## config.mk

```make
export PLATFORM = asap7
export DESIGN_NAME = uart_rx_frontend
export DESIGN_NICKNAME = d
export VERILOG_FILES = /design/src/rtl/uart_pkg.sv /design/src/rtl/uart_byte_fifo.sv /design/src/rtl/uart_rx_frontend.sv
export SDC_FILE = /design/constraint.sdc
export NUM_CORES = 1
export LEC_CHECK = 0
export ABC_AREA = 1
export BUFFER_PORTS_ARGS = -buffer_cell BUFx2_ASAP7_75t_R
export CAP_MARGIN = 20
export CORE_UTILIZATION = 57
export CORNER = BC
export DETAILED_ROUTE_END_ITERATION = 10
export PLACE_DENSITY_LB_ADDON = 0.15
export SLEW_MARGIN = 20
export SYNTH_ARGS = -nofsm -noshare
export SYNTH_HDL_FRONTEND = slang
export SYNTH_SLANG_ARGS = --single-unit
```

## constraint.sdc

```tcl
# times in ps, capacitances in fF
create_clock -name clk -period 480 [get_ports clk]
set_clock_uncertainty 10 [all_clocks]
set_input_delay 96 -clock clk [delete_from_list [all_inputs] [get_ports clk]]
set_output_delay 96 -clock clk [all_outputs]
set_load 5 [all_outputs]
```

## src/rtl/uart_pkg.sv

```systemverilog
// Shared UART definitions: frame length, default bit timing and rx state encoding.
// Also holds the 3-input majority helper used for bit decisions.
package uart_pkg;

    localparam int UART_LEN             = 8;
    localparam int CLKS_PER_BIT_DEFAULT = 868;

    typedef enum logic [1:0] {
        IDLE  = 2'b00,
        START = 2'b01,
        DATA  = 2'b10,
        STOP  = 2'b11
    } rx_state_t;

    function automatic logic maj3(input logic a, input logic b, input logic c);
        return (a & b) | (a & c) | (b & c);
    endfunction

endpackage

```

## src/rtl/uart_byte_fifo.sv

```systemverilog
// Registered FIFO with no bypass; push is accepted when full only if a pop
// happens in the same cycle, and a pop while empty is ignored.
module uart_byte_fifo
#(
    parameter int WIDTH = 8,
    parameter int DEPTH = 4
) (
    input  logic                     clk,
    input  logic                     rst,
    input  logic                     push,
    input  logic [WIDTH-1:0]         push_data,
    input  logic                     pop,
    output logic [WIDTH-1:0]         head,
    output logic [$clog2(DEPTH):0]   count,
    output logic                     full,
    output logic                     empty
);

    localparam int PTR_W = $clog2(DEPTH);
    localparam logic [PTR_W:0] FULL_CNT = (PTR_W+1)'(DEPTH);

    if (DEPTH < 2 || (DEPTH & (DEPTH - 1)) != 0) begin : g_bad_depth
        $error("uart_byte_fifo: DEPTH must be a power of 2 and >= 2");
    end

    logic [WIDTH-1:0] mem [DEPTH];
    logic [PTR_W-1:0] wr_ptr;
    logic [PTR_W-1:0] rd_ptr;
    logic             do_push;
    logic             do_pop;

    assign full    = (count == FULL_CNT);
    assign empty   = (count == '0);
    assign do_pop  = pop && !empty;
    assign do_push = push && (!full || do_pop);
    assign head    = mem[rd_ptr];

    always_ff @(posedge clk) begin
        if (rst) begin
            wr_ptr <= '0;
            rd_ptr <= '0;
            count  <= '0;
            for (int i = 0; i < DEPTH; i++) begin
                mem[i] <= '0;
            end
        end else begin
            if (do_push) begin
                mem[wr_ptr] <= push_data;
                wr_ptr      <= wr_ptr + PTR_W'(1);
            end
            if (do_pop) begin
                rd_ptr <= rd_ptr + PTR_W'(1);
            end
            unique case ({do_push, do_pop})
                2'b10:   count <= count + (PTR_W+1)'(1);
                2'b01:   count <= count - (PTR_W+1)'(1);
                default: count <= count;
            endcase
        end
    end

endmodule

```

## src/rtl/uart_rx_frontend.sv

```systemverilog
// 8N1 UART receiver with majority-vote sampling, byte FIFO and line status pulses.
// Optional end-of-transfer idle pulse enabled by defining UART_RX_IDLE_TIMEOUT_EN.
module uart_rx_frontend
    import uart_pkg::*;
#(
    parameter int CLKS_PER_BIT = CLKS_PER_BIT_DEFAULT,
    parameter int FIFO_DEPTH   = 4,
    parameter int IDLE_BITS    = 10
) (
    input  logic                          clk,
    input  logic                          rst,
    input  logic                          uart_rx,
    output logic [7:0]                    rx_data,
    output logic                          rx_valid,
    input  logic                          rx_ready,
    output logic [$clog2(FIFO_DEPTH):0]   fifo_count,
    output logic                          rx_busy,
    output logic                          frame_err,
    output logic                          overrun,
    output logic                          rx_idle
);

    localparam int CNT_W = $clog2(CLKS_PER_BIT);
    localparam int H     = CLKS_PER_BIT / 2;

    localparam logic [CNT_W-1:0] SAMP_A = CNT_W'(H - 1);
    localparam logic [CNT_W-1:0] SAMP_B = CNT_W'(H);
    localparam logic [CNT_W-1:0] DECIDE = CNT_W'(H + 1);
    localparam logic [CNT_W-1:0] LAST   = CNT_W'(CLKS_PER_BIT - 1);

    if (CLKS_PER_BIT < 8 || IDLE_BITS < 1) begin : g_bad_param
        $error("uart_rx_frontend: CLKS_PER_BIT must be >= 8 and IDLE_BITS >= 1");
    end

    logic                sync1;
    logic                rx_s;

    rx_state_t           state;
    rx_state_t           state_next;
    logic [CNT_W-1:0]    cnt;
    logic [CNT_W-1:0]    cnt_next;
    logic [2:0]          bit_idx;
    logic [2:0]          bit_next;
    logic [UART_LEN-1:0] shift_reg;
    logic [UART_LEN-1:0] shift_next;
    logic [1:0]          samp;
    logic [1:0]          samp_next;

    logic                vote;
    logic                decide;
    logic                slot_end;
    logic                byte_done;
    logic                stop_bad;

    logic                fifo_full;
    logic                fifo_empty;
    logic                pop_fire;
    logic                frame_err_q;
    logic                overrun_q;

    always_ff @(posedge clk) begin
        if (rst) begin
            sync1 <= 1'b1;
            rx_s  <= 1'b1;
        end else begin
            sync1 <= uart_rx;
            rx_s  <= sync1;
        end
    end

    // The third sample is the live rx_s on the decision cycle itself.
    assign vote     = maj3(samp[1], samp[0], rx_s);
    assign decide   = (cnt == DECIDE);
    assign slot_end = (cnt == LAST);

    always_ff @(posedge clk) begin
        if (rst) begin
            state     <= IDLE;
            cnt       <= '0;
            bit_idx   <= '0;
            shift_reg <= '0;
            samp      <= '0;
        end else begin
            state     <= state_next;
            cnt       <= cnt_next;
            bit_idx   <= bit_next;
            shift_reg <= shift_next;
            samp      <= samp_next;
        end
    end

    always_comb begin
        state_next = state;
        cnt_next   = cnt;
        bit_next   = bit_idx;
        shift_next = shift_reg;
        samp_next  = samp;
        byte_done  = 1'b0;
        stop_bad   = 1'b0;

        if (state != IDLE && (cnt == SAMP_A || cnt == SAMP_B)) begin
            samp_next = {samp[0], rx_s};
        end

        unique case (state)
            IDLE: begin
                cnt_next = '0;
                if (!rx_s) begin
                    state_next = START;
                end
            end
            START: begin
                cnt_next = cnt + CNT_W'(1);
                if (decide && vote) begin
                    state_next = IDLE;
                    cnt_next   = '0;
                end else if (slot_end) begin
                    state_next = DATA;
                    cnt_next   = '0;
                    bit_next   = '0;
                end
            end
            DATA: begin
                cnt_next = cnt + CNT_W'(1);
                if (decide) begin
                    shift_next[bit_idx] = vote;
                end
                if (slot_end) begin
                    cnt_next = '0;
                    if (bit_idx == 3'(UART_LEN - 1)) begin
                        state_next = STOP;
                    end else begin
                        bit_next = bit_idx + 3'd1;
                    end
                end
            end
            STOP: begin
                cnt_next = cnt + CNT_W'(1);
                // Leave at the decision so a following start edge is not missed.
                if (decide) begin
                    state_next = IDLE;
                    cnt_next   = '0;
                    byte_done  = vote;
                    stop_bad   = !vote;
                end
            end
        endcase
    end

    uart_byte_fifo #(
        .WIDTH (UART_LEN),
        .DEPTH (FIFO_DEPTH)
    ) u_fifo (
        .clk       (clk),
        .rst       (rst),
        .push      (byte_done),
        .push_data (shift_reg),
        .pop       (rx_ready),
        .head      (rx_data),
        .count     (fifo_count),
        .full      (fifo_full),
        .empty     (fifo_empty)
    );

    assign rx_valid = !fifo_empty;
    assign rx_busy  = (state != IDLE);
    assign pop_fire = rx_valid && rx_ready;

    always_ff @(posedge clk) begin
        if (rst) begin
            frame_err_q <= 1'b0;
            overrun_q   <= 1'b0;
        end else begin
            frame_err_q <= stop_bad;
            overrun_q   <= byte_done && fifo_full && !pop_fire;
        end
    end

    assign frame_err = frame_err_q;
    assign overrun   = overrun_q;

`ifdef UART_RX_IDLE_TIMEOUT_EN
    localparam int IDLE_CYCLES = IDLE_BITS * CLKS_PER_BIT;
    localparam int IDLE_W      = $clog2(IDLE_CYCLES + 1);

    logic [IDLE_W-1:0] idle_cnt;
    logic              armed;
    logic              idle_line;
    logic              idle_fire;
    logic              push_ok;
    logic              rx_idle_q;

    assign idle_line = (state == IDLE) && rx_s;
    assign push_ok   = byte_done && (!fifo_full || pop_fire);
    assign idle_fire = armed && idle_line
                     && (idle_cnt == IDLE_W'(IDLE_CYCLES - 1));

    always_ff @(posedge clk) begin
        if (rst) begin
            idle_cnt  <= '0;
            armed     <= 1'b0;
            rx_idle_q <= 1'b0;
        end else begin
            if (!idle_line) begin
                idle_cnt <= '0;
            end else if (idle_cnt != IDLE_W'(IDLE_CYCLES)) begin
                idle_cnt <= idle_cnt + IDLE_W'(1);
            end
            if (push_ok) begin
                armed <= 1'b1;
            end else if (idle_fire) begin
                armed <= 1'b0;
            end
            rx_idle_q <= idle_fire;
        end
    end

    assign rx_idle = rx_idle_q;
`else
    assign rx_idle = 1'b0;
`endif

endmodule
```

## asap7_excerpts/config.mk

```make
# From asap7/config.mk (excerpt)
# A value set with ?= is a default, which the design's own settings replace.
export DONT_USE_CELLS          = *x1p*_ASAP7* *xp*_ASAP7*
export DONT_USE_CELLS          += SDF* ICG*
export IO_PLACER_H             ?= M4
export IO_PLACER_V             ?= M5
export PLACE_DENSITY ?= 0.60
export MIN_ROUTING_LAYER       ?= M2
export MIN_CLK_ROUTING_LAYER   ?= M4
export MAX_ROUTING_LAYER       ?= M7
```

## asap7_excerpts/tech.lef

```lef
# From asap7/lef/asap7_tech_1x_201209.lef (excerpt)
LAYER M2
  TYPE ROUTING ;
  DIRECTION HORIZONTAL ;
  WIDTH 0.018 ;
  PITCH 0.045 0.036 ;
END M2
LAYER M3
  TYPE ROUTING ;
  DIRECTION VERTICAL ;
  PITCH 0.036 ;
  WIDTH 0.018 ;
END M3
LAYER M4
  TYPE ROUTING ;
  DIRECTION HORIZONTAL ;
  PITCH 0.048 ;
  WIDTH 0.024 ;
END M4
LAYER M5
  TYPE ROUTING ;
  DIRECTION VERTICAL ;
  PITCH 0.048 ;
  WIDTH 0.024 ;
END M5
LAYER M6
  TYPE ROUTING ;
  DIRECTION HORIZONTAL ;
  PITCH 0.064 ;
  WIDTH 0.032 ;
END M6
LAYER M7
  TYPE ROUTING ;
  DIRECTION VERTICAL ;
  PITCH 0.064 ;
  WIDTH 0.032 ;
  TYPE ROUTING ;
  DIRECTION VERTICAL ;
END M7
# From asap7/lef/asap7sc7p5t_28_R_1x_220121a.lef (excerpt)
SITE asap7sc7p5t
  CLASS CORE ;
  SIZE 0.054 BY 0.270 ;
END asap7sc7p5t
```

## asap7_excerpts/setRC.tcl

```tcl
# From asap7/setRC.tcl (excerpt)
# Resistance in kohm and capacitance in fF, per um of wire. Final timing uses extracted values instead.
set_layer_rc -layer M2 -resistance 4.62311E-02 -capacitance 1.84542E-01
set_layer_rc -layer M3 -resistance 3.63251E-02 -capacitance 1.53955E-01
set_layer_rc -layer M4 -resistance 2.03083E-02 -capacitance 1.89434E-01
set_layer_rc -layer M5 -resistance 1.93005E-02 -capacitance 1.71593E-01
set_layer_rc -layer M6 -resistance 1.18619E-02 -capacitance 1.76146E-01
set_layer_rc -layer M7 -resistance 1.25311E-02 -capacitance 1.47030E-01
set_wire_rc -signal -resistance 3.23151E-02 -capacitance 1.73323E-01
set_wire_rc -clock -resistance 5.13971E-02 -capacitance 1.44549E-01
```

## asap7_excerpts/cells.lib

```liberty
/* Parts of the Liberty data used for synthesis and timing (excerpt, values as in the source).
   Cells: for some kinds of gate, the type with the most total area after synthesis of run 1. It
   also covers part of the worst setup path after synthesis of run 1. Some of that path's arcs have
   their delay table, with only the index points near the path's slews and loads. Further tables are
   examples, with their first few index points only. All files have the units and conditions of the
   first. Everything else is left out. */
/* asap7/lib/NLDM/asap7sc7p5t_AO_RVT_FF_nldm_211120.lib.gz */
library (asap7sc7p5t_AO_RVT_FF_nldm_211120) {
  delay_model : table_lookup;
  capacitive_load_unit (1,ff);
  leakage_power_unit : "1pW";
  time_unit : "1ps";
  voltage_unit : "1V";
  input_threshold_pct_fall : 50;
  input_threshold_pct_rise : 50;
  nom_temperature : 0;
  nom_voltage : 0.77;
  output_threshold_pct_fall : 50;
  output_threshold_pct_rise : 50;
  slew_lower_threshold_pct_fall : 10;
  slew_lower_threshold_pct_rise : 10;
  slew_upper_threshold_pct_fall : 90;
  slew_upper_threshold_pct_rise : 90;
  operating_conditions (PVT_0P77V_0C) {
    process : 1;
    temperature : 0;
    voltage : 0.77;
  }
  lu_table_template (delay_template_7x7_x1) {
    variable_1 : input_net_transition;
    variable_2 : total_output_net_capacitance;
  }
  power_lut_template (power_template_7x7_x1) {
    variable_1 : input_transition_time;
    variable_2 : total_output_net_capacitance;
  }
  cell (AO21x1_ASAP7_75t_R) {
    area : 0.08748;
    leakage_power () {
      value : 82.0151;
    }
    pin (Y) {
      direction : output;
      function : "(A1 * A2) + (B)";
      internal_power () {
        related_pin : "B";
        when : "(!A1 * !A2)";
        rise_power (power_template_7x7_x1) {
          index_1 ("5, 10, 20");
          index_2 ("0.72, 1.44, 2.88");
          values ( \
            "0.124563, 0.130423, 0.135505", \
            "0.118582, 0.123404, 0.128664", \
            "0.11508, 0.119451, 0.125006" \
          );
        }
      }
    }
    pin (A1) {
      direction : input;
      capacitance : 0.620008;
    }
    pin (A2) {
      direction : input;
      capacitance : 0.634173;
    }
    pin (B) {
      direction : input;
      capacitance : 0.634463;
    }
  }
  cell (AOI21x1_ASAP7_75t_R) {
    area : 0.11664;
    pin (Y) {
      direction : output;
      function : "(!A1 * !B) + (!A2 * !B)";
      timing () {
        related_pin : "A2";
        timing_sense : negative_unate;
        timing_type : combinational;
        cell_rise (delay_template_7x7_x1) {
          index_1 ("5, 10, 20");
          index_2 ("5.76, 11.52, 23.04");
          values ( \
            "20.4504, 35.0378, 64.2007", \
            "21.6687, 36.3202, 65.4578", \
            "24.143, 38.7732, 67.8957" \
          );
        }
      }
    }
    pin (A1) {
      direction : input;
      capacitance : 1.23979;
    }
    pin (A2) {
      direction : input;
      capacitance : 1.08977;
    }
    pin (B) {
      direction : input;
      capacitance : 1.24162;
    }
  }
}
/* asap7/lib/NLDM/asap7sc7p5t_INVBUF_RVT_FF_nldm_220122.lib.gz */
library (asap7sc7p5t_INVBUF_RVT_FF_nldm_211120) {
  lu_table_template (delay_template_7x7_x1) {
    variable_1 : input_net_transition;
    variable_2 : total_output_net_capacitance;
  }
  cell (BUFx6f_ASAP7_75t_R) {
    area : 0.1458;
    pin (Y) {
      direction : output;
      function : "A";
      timing () {
        related_pin : "A";
        timing_sense : positive_unate;
        timing_type : combinational;
        cell_rise (delay_template_7x7_x1) {
          index_1 ("40, 80, 160");
          index_2 ("5.76, 11.52, 23.04, 46.08");
          values ( \
            "20.5212, 23.5191, 28.9429, 39.4394", \
            "25.1298, 28.2278, 33.6601, 44.03", \
            "30.8306, 34.1025, 39.6278, 50.11" \
          );
        }
      }
    }
    pin (A) {
      direction : input;
      capacitance : 1.33316;
    }
  }
}
/* asap7/lib/NLDM/asap7sc7p5t_SIMPLE_RVT_FF_nldm_211120.lib.gz */
library (asap7sc7p5t_SIMPLE_RVT_FF_nldm_250407) {
  lu_table_template (delay_template_7x7) {
    variable_1 : input_net_transition;
    variable_2 : total_output_net_capacitance;
  }
  cell (NAND2x1_ASAP7_75t_R) {
    area : 0.08748;
    cell_leakage_power : 73.0228;
    leakage_power () {
      value : 73.0228;
    }
    pin (Y) {
      direction : output;
      function : "(!A) + (!B)";
    }
    pin (A) {
      direction : input;
      capacitance : 1.07898;
    }
    pin (B) {
      direction : input;
      capacitance : 1.08055;
    }
  }
  cell (NOR2x2_ASAP7_75t_R) {
    area : 0.1458;
    pin (Y) {
      direction : output;
      function : "(!A * !B)";
      timing () {
        related_pin : "B";
        timing_sense : negative_unate;
        timing_type : combinational;
        cell_fall (delay_template_7x7) {
          index_1 ("10, 20, 40, 80");
          index_2 ("1.44, 2.88");
          values ( \
            "7.20706, 9.18673", \
            "8.93499, 11.553", \
            "11.2469, 14.6501", \
            "14.3224, 18.793" \
          );
        }
      }
    }
    pin (A) {
      direction : input;
      capacitance : 2.10831;
    }
    pin (B) {
      direction : input;
      capacitance : 2.22658;
    }
  }
  cell (OR4x2_ASAP7_75t_R) {
    area : 0.11664;
    pin (Y) {
      direction : output;
      function : "(A) + (B) + (C) + (D)";
      timing () {
        related_pin : "D";
        timing_sense : positive_unate;
        timing_type : combinational;
        cell_fall (delay_template_7x7) {
          index_1 ("5, 10");
          index_2 ("2.88, 5.76, 11.52");
          values ( \
            "34.883, 40.1276, 48.715", \
            "35.6892, 40.9294, 49.5161" \
          );
        }
      }
    }
    pin (A) {
      direction : input;
      capacitance : 0.656953;
    }
    pin (B) {
      direction : input;
      capacitance : 0.61397;
    }
    pin (C) {
      direction : input;
      capacitance : 0.611683;
    }
    pin (D) {
      direction : input;
      capacitance : 0.629715;
    }
  }
}
/* asap7/lib/NLDM/asap7sc7p5t_SEQ_RVT_FF_nldm_220123.lib */
library (asap7sc7p5t_SEQ_RVT_FF_nldm_220123) {
  power_lut_template (passive_power_template_7x1) {
    variable_1 : input_transition_time;
  }
  cell (DFFHQNx1_ASAP7_75t_R) {
    area : 0.2916;
    leakage_power () {
      value : 150.698;
    }
    pin (QN) {
      direction : output;
      function : "IQN";
    }
    pin (CLK) {
      direction : input;
      capacitance : 0.52201;
      internal_power () {
        when : "(!D * !QN)";
        fall_power (passive_power_template_7x1) {
          index_1 ("5, 10, 20");
          values ( \
            "0.729938, 0.724046, 0.718802" \
          );
        }
      }
    }
    pin (D) {
      direction : input;
      capacitance : 0.62135;
    }
    ff (IQN,IQNN) {
      clocked_on : "CLK";
      next_state : "!D";
    }
  }
}
```

### The excerpt's cells in the synthesized netlist of run 1

Cells by type:

| cell | number | area of all instances (um^2) |
|---|---|---|
| DFFHQNx1 | 70 | 20.412 |
| AO21x1 | 48 | 4.199 |
| NAND2x1 | 44 | 3.849 |
| AOI21x1 | 15 | 1.750 |
| NOR2x2 | 7 | 1.021 |
| BUFx6f | 1 | 0.146 |
| OR4x2 | 1 | 0.117 |
| other types (24) | 199 | 18.312 |
| total | 385 | 49.805 |

### Cell delays on the worst setup path before layout of run 1

Ideal clock, no wire load.

| start of the path | value |
|---|---|
| path type | input port to flip-flop |
| arrival at the input port | 96.0 ps |

Arc by arc:

| cell | pins | transitions | slew at the input (ps) | fanout | load capacitance (fF) | cell delay (ps) |
|---|---|---|---|---|---|---|
| OR4x2 | D -> Y | fall -> fall | 0.0 | 2 | 3.20 | 34.7 |
| NAND3x2 | C -> Y | fall -> rise | 16.8 | 3 | 5.53 | 20.9 |
| NOR2x2 | B -> Y | rise -> fall | 28.0 | 3 | 2.42 | 11.9 |
| AOI21x1 | A2 -> Y | fall -> rise | 17.3 | 8 | 8.89 | 31.4 |
| BUFx6f | A -> Y | rise -> rise | 56.2 | 10 | 11.63 | 25.5 |
| OA21x2 | B -> Y | rise -> rise | 16.2 | 1 | 0.62 | 16.8 |

| end of the path | value |
|---|---|
| data arrival time | 237.1 ps |
| data required time | 454.9 ps |
| path slack | 217.9 ps |

==> impl_metrics.env, run 1 <==
export IMPL_run_status="complete, no violations"
export IMPL_startpoint_type="flop"
export IMPL_seq_area_frac_synth=0.410
export IMPL_final_cell_mix="70 x DFFHQNx1, 55 x INVx1, 48 x AO21x1"
export IMPL_diodes=0
export IMPL_cp_arrival_ps=257
export IMPL_grt_pass1_vias=2896
export IMPL_syn_to_final_growth_pct=8.58
export IMPL_fmax_mhz=2760
export IMPL_crit_slowest_cell="DFFHQNx1"
export IMPL_die_w_um=11.3
export IMPL_dr_wl_m3_um=374
export IMPL_grt_total_usage=0.0810
export IMPL_ctsHoldBuffers=0
export IMPL_crit_required_ps=374
export IMPL_p_per_area_nw_per_um2=9720
export IMPL_place_area_um2=52.3
export IMPL_port_buffers=18
export IMPL_critPathKind="reg -> out"
export IMPL_coreArea_um2=85.3
export IMPL_clkSinkCount=70
export IMPL_dp_hpwl_um=582
export IMPL_drt_initial_drc_count=63
export IMPL_post_route_period_util=0.756
export IMPL_critPathTopFamily="flip-flops"
export IMPL_max_slew_margin=0.686
export IMPL_cts_buffer_depth=2
export IMPL_fin_nets=407
export IMPL_htreeDepth=3
export IMPL_drv_slew=0
export IMPL_globalplace_congestion=0.519
export IMPL_grt_overflow_total=0
export IMPL_drc_errors=0
export IMPL_pre_cts_slack_ps=175
export IMPL_hp_start="sync1"
export IMPL_ant_nets=0
export IMPL_fin_crit_ps=363
export IMPL_largest_reg_flops=32
export IMPL_setup_violations=0
export IMPL_reg2reg_from="cnt[0]"
export IMPL_crit_top_cell="AO21x1"
export IMPL_report_power_total_w=0.000526
export IMPL_power_leakage_nw=32.0
export IMPL_max_vdd_ir_drop_mv=3.10
export IMPL_final_area_um2=54.1
export IMPL_finalHoldViolCount=0
export IMPL_synth_cells=385
export IMPL_clk_latency_ps=48
export IMPL_cts_tree="done"
export IMPL_cap_viol_max_count=0
export IMPL_route_layer_m2_wl_um=335
export IMPL_avgRoutedWirePerCell_um=1.62
export IMPL_wl_m4_um=40
export IMPL_fp_dieH_um=11.3
export IMPL_layout_commonest_cell="DFFHQNx1"
export IMPL_syn_area_per_cell_um2=0.129
export IMPL_cts_buffers_inserted=9
export IMPL_vias=3001
export IMPL_syn_num_nets=389
export IMPL_via_per_inst=6.30
export IMPL_slowest_delay_ps=76
export IMPL_cp_max_fo=17
export IMPL_drt_wl_total_um=770
export IMPL_synth_cell_types=31
export IMPL_dieArea_um2=129
export IMPL_cts_resized=0
export IMPL_pin_count=20
export IMPL_yosysWarningCount=1
export IMPL_crit_path_end_kind="output port"
export IMPL_clk_pin_slew_ps=30
export IMPL_cts_root_buffer="BUFx2"
export IMPL_syn_area_um2=49.8
export IMPL_synth_seq_cells=70
export IMPL_dr_pass1_iters=3
export IMPL_layout_drive_gt1_share=0.216
export IMPL_final_cells=476
export IMPL_rsz0062_at_grt="false"
export IMPL_place_inst=460
export IMPL_fin_ws_ps=117
export IMPL_postCtsSetupBuffers=0
export IMPL_grt_pass1_wl_um=1310
export IMPL_num_rows=34
export IMPL_tns_ps=0
export IMPL_start_util=0.584
export IMPL_path_cells="INVx1 -> AO21x1 -> AO21x1 -> NAND2x1 -> BUFx2"
export IMPL_grt_max_degree=24
export IMPL_worst_slew_pin_slew_ps=101
export IMPL_hp_class="reg -> reg"
export IMPL_cp_num_buf_inv=2
==> final cells by class <==
cell class / instances / area, um2
inverters: 58 / 2.58
fillers: 471 / 31.2
multi-input cells: 244 / 25.8
tie cells: 1 / 0.0437
well taps: 68 / 1.98
flip-flops and latches: 70 / 20.4
repair buffers: 19 / 1.46
clock inverters: 5 / 0.452
clock buffers: 11 / 1.33
==> worst paths after layout <==
| kind | endpoint | slack (ps) | depth (start not counted) |
|---|---|---|---|
| worst max-delay path | rx_data[0] | 117 | 5 |
| worst min-delay path | rx_s | 22 | 1 |
| worst max register to register | u_fifo.mem[3][5] | 228 | 9 |
| worst min register to register | rx_s | 22 | 1 |
==> synth_stat cells, drive strengths merged <==
library cell | n | share of area
BUF | 12 | 0.019
DFFHQN | 70 | 0.41
NOR3 | 1 | 0.0059
MAJ | 1 | 0.0029
INV | 58 | 0.052
NAND3 | 4 | 0.021
OAI22 | 16 | 0.047
AND5 | 1 | 0.0023
NOR2 | 34 | 0.068
AOI211 | 2 | 0.0070
XOR2 | 5 | 0.016
OA211 | 2 | 0.0047
OR2 | 2 | 0.0035
AND2 | 15 | 0.026
NAND2 | 46 | 0.083
AND4 | 3 | 0.0061
OR4 | 10 | 0.021
AND3 | 10 | 0.018
AO21 | 48 | 0.084
OA21 | 9 | 0.018
AOI21 | 15 | 0.035
OAI21 | 17 | 0.040
TIELO | 1 | 0.00088
OR5 | 1 | 0.0023
XNOR2 | 2 | 0.0064
==> per-stage QoR <==
stage | hold slack [ps] | util
after CTS | 22.3 | 0.634
final | 21.8 | 0.634
after detailed placement | 21.2 | 0.613
after floorplan | 20.4 | -
after global routing | 23.4 | 0.634
after global placement | 20.8 | 0.612
==> metal layers <==
layer | global-route usage | share of wire
M7 | 0 | 0
M6 | 0 | 0
M5 | 0.0306 | 0.023
M4 | 0.0218 | 0.052
M3 | 0.156 | 0.49
M2 | 0.189 | 0.44
==> cells by family (layout without fill, tap and decap cells) <==
logic type	count (synthesis)	in the layout	synth area share
simple gates	127	127	0.257
xor+xnor	7	7	0.0225
flops	70	70	0.410
other cells	1	1	0.000878
fa+ha+maj	1	1	0.00293
compound gates	109	109	0.236
buf+inv	70	93	0.0708
==> where the power goes <==
| part | internal [W] | leakage [nW] | total [W] | switching, W |
|---|---|---|---|---|
| registers | 0.000231 | 11.5 | 0.000245 | 0.0000136 |
| clock network | 0.0000747 | 1.42 | 0.000164 | 0.0000891 |
| logic | 0.0000454 | 19.1 | 0.000117 | 0.0000718 |
| total | 0.000351 | 32.0 | 0.000526 | 0.000174 |
(Power assumes the default switching activity.)
==> inputs of run 2 (changes only) <==
clock period = 335 ps   (was 480 ps; I/O delays follow)
==> run 2 against run 1 <==
  * Critical path depth rose by 1
  * Hold slack got worse by 0.32 ps
  * Sequential share of layout area fell by 0.41 points
  * First-iteration DRC count rose by 38%
  * Non-clock buffer count rose by 1
  * Register-to-register slack got worse by 140 ps
  * Sequential power rose by 42%
  * Worst setup slack got worse by 84 ps
  * Final cell count did not move
  * Combinational power rose by 48%
  * Count of clock-buffer cells in the layout rose by 2
==> impl_metrics.env, run 2 (same netlist as run 1, synthesis figures left out) <==
export IMPL_critPathTopFamily="buffers and inverters"
export IMPL_via_per_inst=6.52
export IMPL_final_cell_mix="70 x DFFHQNx1, 55 x INVx1, 48 x AO21x1"
export IMPL_use_m2=0.191
export IMPL_coreArea_um2=85.3
export IMPL_clk_pin_slew_ps=26
export IMPL_cp_num_buf_inv=3
export IMPL_cts_buffers_inserted=9
export IMPL_ff2ff_path_depth=7
export IMPL_critPathCapture="rx_data[3]"
export IMPL_syn_to_final_growth_pct=9.78
export IMPL_drc_errors=0
export IMPL_grt_max_degree=24
export IMPL_power_leakage_nw=32.8
export IMPL_tns_ps=0
export IMPL_pin_count=20
export IMPL_startpoint_type="flop"
export IMPL_cts_resized=0
export IMPL_comb_power_share=0.212
export IMPL_dieArea_um2=129
export IMPL_clk_latency_ps=48
export IMPL_drt_wl_total_um=802
export IMPL_busiest_layer="M2"
export IMPL_port_buffers=18
export IMPL_postCtsSetupBuffers=0
export IMPL_reg2reg_from="cnt[7]"
export IMPL_fin_nets=408
export IMPL_finalHoldViolCount=0
export IMPL_cap_viol_max_count=0
export IMPL_run_status="complete, no violations"
export IMPL_p_per_area_nw_per_um2=14900
export IMPL_vias=3104
export IMPL_grt_total_usage=0.0833
export IMPL_switching_power_w=0.000243
export IMPL_cts_root_buffer="BUFx2"
export IMPL_largest_reg_flops=32
export IMPL_crit_slowest_cell="DFFHQNx1"
export IMPL_cell_internal_pwr_w=0.000574
export IMPL_grt_pass1_wl_um=1340
export IMPL_clkPwrFrac=0.364
export IMPL_crit_path_end_kind="output port"
export IMPL_cts_tree="done"
export IMPL_grt_overflow_total=0
export IMPL_fmax_mhz=3310
export IMPL_layout_drive_gt1_share=0.216
export IMPL_hp_class="reg -> reg"
export IMPL_critPathKind="reg -> out"
export IMPL_cp_arrival_ps=225
export IMPL_grt_m3_usage=0.164
export IMPL_crit_required_ps=258
export IMPL_layout_commonest_cell="DFFHQNx1"
export IMPL_use_m4=0.0257
export IMPL_clkSinkCount=70
export IMPL_dp_hpwl_um=601
export IMPL_r2r_end="u_fifo.mem[1][5]"
export IMPL_slowest_delay_ps=39
export IMPL_fin_crit_ps=302
export IMPL_crit_top_cell="AO21x1"
export IMPL_worst_slew_pin_slew_ps=100
export IMPL_seq_power_share=0.425
export IMPL_cp_max_fo=17
export IMPL_htreeDepth=3
export IMPL_rsz0062_at_grt="false"
export IMPL_fp_dieH_um=11.3
export IMPL_cts_buffer_depth=2
export IMPL_die_w_um=11.3
export IMPL_switching_share=0.297
export IMPL_ant_nets=0
export IMPL_globalplace_congestion=0.551
export IMPL_setup_violations=0
export IMPL_ctsHoldBuffers=0
export IMPL_max_vdd_ir_drop_mv=5.04
export IMPL_path_cells="BUFx3 -> INVx1 -> AO21x1 -> AO21x1 -> NAND2x1 -> BUFx2"
export IMPL_drt_initial_drc_count=87
export IMPL_post_route_period_util=0.901
export IMPL_max_slew_margin=0.686
export IMPL_dr_pass1_iters=3
export IMPL_avgRoutedWirePerCell_um=1.68
export IMPL_grt_pass1_vias=3026
export IMPL_start_util=0.584
export IMPL_diodes=0
export IMPL_post_route_util=0.641
export IMPL_r2r_slack_ps=84
export IMPL_num_rows=34
export IMPL_drv_slew=0
export IMPL_crit_cells=6
[run 2: cell count changes in the layout (fill, tap and decap cells not counted)]
cell / delta
BUFx6f: -1
BUFx24: +2
INVx5: -3
BUFx3: +2
[run 2: stage by stage]
step                area, um2  setup WS (ps)  instances  total power, W  hold WS (ps)
floorplan                49.8            102        385        0.000510          20.4
global placement         52.3           87.8        461        0.000532          20.7
detailed placement       52.3           87.6        461        0.000534          21.2
CTS                      54.7           33.8        476        0.000820          20.5
global route             54.7           22.9        476        0.000838          17.8
finish                   54.7           33.1        476        0.000817          21.5
[run 2: how the worst min path moves through the flow]
| stage | start | end | depth (start not counted) |
|---|---|---|---|
| final | sync1 | rx_s | 1 |
| after global routing | uart_rx | sync1 | 2 |
| after CTS | uart_rx | sync1 | 2 |
| after detailed placement | sync1 | rx_s | 1 |
| after global placement | sync1 | rx_s | 1 |
| after floorplan | sync1 | rx_s | 1 |
[run 2: per-layer routing]
layer  wire [um]  vias up
M7             0        -
M6             0        0
M5            18        0
M4            51       20
M3           387       99
M2           345     1689
M1             -     1296
[run 2: final cells by class]
class                      instances  area, um2
sequential                        70       20.4
tie                                1     0.0437
clock buffer                      13       2.20
inverter                          58       2.58
multi-input combinational        244       25.8
timing repair buffer              20       1.49
tap                               68       1.98
clock inverter                     2      0.146
fill                             475       30.6
[run 2: power groups by stage]
stage                     clock network (W)  registers, W  logic, W
final                              0.000297      0.000347  0.000173
after floorplan                           0      0.000357  0.000154
after detailed placement                  0      0.000360  0.000174
after CTS                          0.000298      0.000347  0.000174
after global routing               0.000308      0.000348  0.000181
after global placement                    0      0.000360  0.000172
==> inputs of run 3 (changes only) <==
CORE_UTILIZATION = 45   (was 57)
SYNTH_HIERARCHICAL = 1   (was not set)
SYNTH_MINIMUM_KEEP_SIZE = 0   (was not set)
==> run 3 against run 2 <==
  * Wire length grew 3.4%
  * Count of clock-buffer cells in the layout grew 1
  * Total power shrank 11%
  * Critical path depth is the same
  * Sequential share of layout area shrank 1.6 points
  * Worst setup slack gained 2.5 ps
  * Register-to-register slack lost 31 ps
  * Synthesized cell count grew 9.1%
  * Clock power shrank 24%
  * First-iteration DRC count shrank 45%
  * Combinational power shrank 6%
==> impl_metrics.env, run 3 <==
export IMPL_run_status="complete, no violations"
export IMPL_hp_class="reg -> reg"
export IMPL_coreArea_um2=113
export IMPL_final_area_um2=57.1
export IMPL_yosysTopAreaCell="DFFHQNx1"
export IMPL_multi_input_comb_area_um2=28.1
export IMPL_vias=3219
export IMPL_drt_initial_drc_count=48
export IMPL_syn_num_nets=424
export IMPL_place_area_um2=55.4
export IMPL_p_per_area_nw_per_um2=12700
export IMPL_critPathKind="reg -> out"
export IMPL_reg2reg_from="cnt[8]"
export IMPL_crit_path_end_kind="output port"
export IMPL_synth_commonest_cells="70 x DFFHQNx1, 61 x INVx1, 54 x AO21x1, 46 x NOR2x1, 38 x NAND2x1"
export IMPL_yosysTopAreaCellShare=0.388
export IMPL_clkSinkCount=70
export IMPL_drc_errors=0
export IMPL_min_path_cells=1
export IMPL_dp_hpwl_um=631
export IMPL_fill_cells=612
export IMPL_max_vdd_ir_drop_mv=3.88
export IMPL_synth_cell_types=29
export IMPL_crit_top_cell="AO21x1"
export IMPL_fmax_mhz=3340
export IMPL_ys_flop_type="DFFHQNx1"
export IMPL_ant_nets=0
export IMPL_cp_max_fo=17
export IMPL_ff2ff_path_depth=10
export IMPL_syn_area_per_cell_um2=0.125
export IMPL_cts_buffers_inserted=9
export IMPL_r2r_slack_ps=54
export IMPL_post_route_period_util=0.894
export IMPL_synth_seq_cells=70
export IMPL_tns_ps=0
export IMPL_grt_pass1_vias=3132
export IMPL_avgRoutedWirePerCell_um=1.59
export IMPL_num_rows=39
export IMPL_worst_slew_pin_slew_ps=82.5
export IMPL_setup_violations=0
export IMPL_r2r_end="u_fifo/mem[2][0]"
export IMPL_postCtsSetupBuffers=0
export IMPL_die_w_um=12.8
export IMPL_fp_dieH_um=12.8
export IMPL_holdPathEnd="rx_s"
export IMPL_path_cells="BUFx3 -> INVx1 -> AO21x1 -> AO21x1 -> NAND2x1 -> BUFx2"
export IMPL_cap_viol_max_count=0
export IMPL_crit_required_ps=258
export IMPL_crit_slowest_cell="INVx1"
export IMPL_pre_cts_slack_ps=49.4
export IMPL_async_reset_ff_frac=0
export IMPL_drv_slew=0
export IMPL_final_cell_mix="70 x DFFHQNx1, 61 x INVx1, 54 x AO21x1"
export IMPL_grt_total_usage=0.0654
export IMPL_cp_arrival_ps=222
export IMPL_largest_reg_flops=32
export IMPL_synth_top_cells_by_area="DFFHQNx1 39%, AO21x1 9.0%, NOR2x1 7.7%, NAND2x1 6.3%, INVx1 5.1%"
export IMPL_cp_num_buf_inv=3
export IMPL_fin_nets=444
export IMPL_syn_to_final_growth_pct=8.71
export IMPL_dieArea_um2=164
export IMPL_regArea_um2=20.4
export IMPL_slowest_delay_ps=40
export IMPL_ctsHoldBuffers=0
export IMPL_synth_most_common_cell="DFFHQNx1"
export IMPL_rsz0062_at_grt="false"
export IMPL_yosysWarningCount=33
export IMPL_seq_area_frac_synth=0.388
export IMPL_via_per_inst=6.15
export IMPL_critPathTopFamily="buffers and inverters"
export IMPL_power_leakage_nw=33.9
export IMPL_layout_drive_gt1_share=0.216
export IMPL_cts_resized=0
export IMPL_dr_pass1_iters=4
export IMPL_diodes=0
export IMPL_layout_commonest_cell="DFFHQNx1"
export IMPL_drt_wl_total_um=829
export IMPL_pin_count=20
export IMPL_startpoint_type="flop"
export IMPL_port_buffers=18
export IMPL_clk_latency_ps=46
export IMPL_fin_crit_ps=299
export IMPL_grt_max_degree=19
export IMPL_htreeDepth=3
export IMPL_globalplace_congestion=0.520
export IMPL_start_util=0.465
export IMPL_grt_overflow_total=0
export IMPL_synth_cells=420
export IMPL_clk_pin_slew_ps=17
export IMPL_max_slew_margin=0.742
export IMPL_fin_ws_ps=35.6
export IMPL_syn_area_um2=52.6
export IMPL_finalHoldViolCount=0
export IMPL_hp_start="sync1"
export IMPL_grt_pass1_wl_um=1410
export IMPL_cts_root_buffer="BUFx4"
export IMPL_cts_buffer_depth=2
export IMPL_cts_tree="done"
## run 3: metal layers
| layer | track usage | up-vias | wire length, um |
|---|---|---|---|
| M7 | 0 | - | 0 |
| M6 | 0 | 0 | 0 |
| M5 | 0.0243 | 0 | 21 |
| M4 | 0.0168 | 20 | 44 |
| M3 | 0.129 | 101 | 406 |
| M2 | 0.149 | 1709 | 356 |
| M1 | - | 1389 | - |
## run 3: metrics by stage
| step | hold slack [ps] | util | power, W | cells |
|---|---|---|---|---|
| CTS | 21.2 | 0.505 | 0.000729 | 523 |
| global placement | 20.8 | 0.490 | 0.000512 | 507 |
| detailed placement | 21.0 | 0.490 | 0.000512 | 507 |
| finish | 21.0 | 0.505 | 0.000725 | 523 |
| floorplan | 20.4 | - | 0.000489 | 420 |
| global route | 20.3 | 0.505 | 0.000745 | 523 |
## run 3: worst reg2reg max path: stages (launching register included)
cell and delay (ps):
DFFHQNx1 58, NOR2x2 18, NAND3x2 22, NOR2x2 18, NAND2x2 15, NOR2x1 12, INVx1 13, AOI21x1 25
AND2x2 30, NAND2x1 37, OAI22x1 20
## run 3: cell type report
type                            instances  share of cell area
Multi-Input combinational cell        271               0.492
Sequential cell                        70               0.357
Inverter                               64              0.0498
Tap cell                               78              0.0398
Timing Repair Buffer                   23              0.0306
Clock buffer                           14              0.0276
Clock inverter                          2             0.00255
Tie cell                                1            0.000766
## run 3: kinds of logic (layout without fill, tap and decap cells)
logic type,Yosys count,after routing,share of synthesized area
DFF,70,70,0.388
AOI/OAI and AO/OA,110,110,0.222
and+or+nand+nor,155,155,0.295
other,1,1,0.000832
adders and majority gates,1,1,0.00250
xor gates and xnor gates,5,5,0.0153
buffers and inverters,78,103,0.0763
## run 3: where the power goes
| part | total, W | internal [W] | switching [W] |
|---|---|---|---|
| registers | 0.000336 | 0.000326 | 0.00000991 |
| clock network | 0.000226 | 0.000112 | 0.000114 |
| logic | 0.000163 | 0.0000529 | 0.000110 |
| total | 0.000725 | 0.000491 | 0.000234 |
## run 3: how the worst max path moves through the flow
stage | from | end | slack, ps | depth (start not counted)
after floorplan | cnt[0] | u_fifo/mem[3][6] | 67 | 12
after global placement | cnt[8] | u_fifo/mem[2][4] | 53 | 10
after detailed placement | cnt[8] | u_fifo/mem[2][0] | 49 | 10
after CTS | flop | rx_data[1] | 32 | 6
after global routing | flop | rx_data[1] | 23 | 6
final | flop | rx_data[1] | 36 | 6
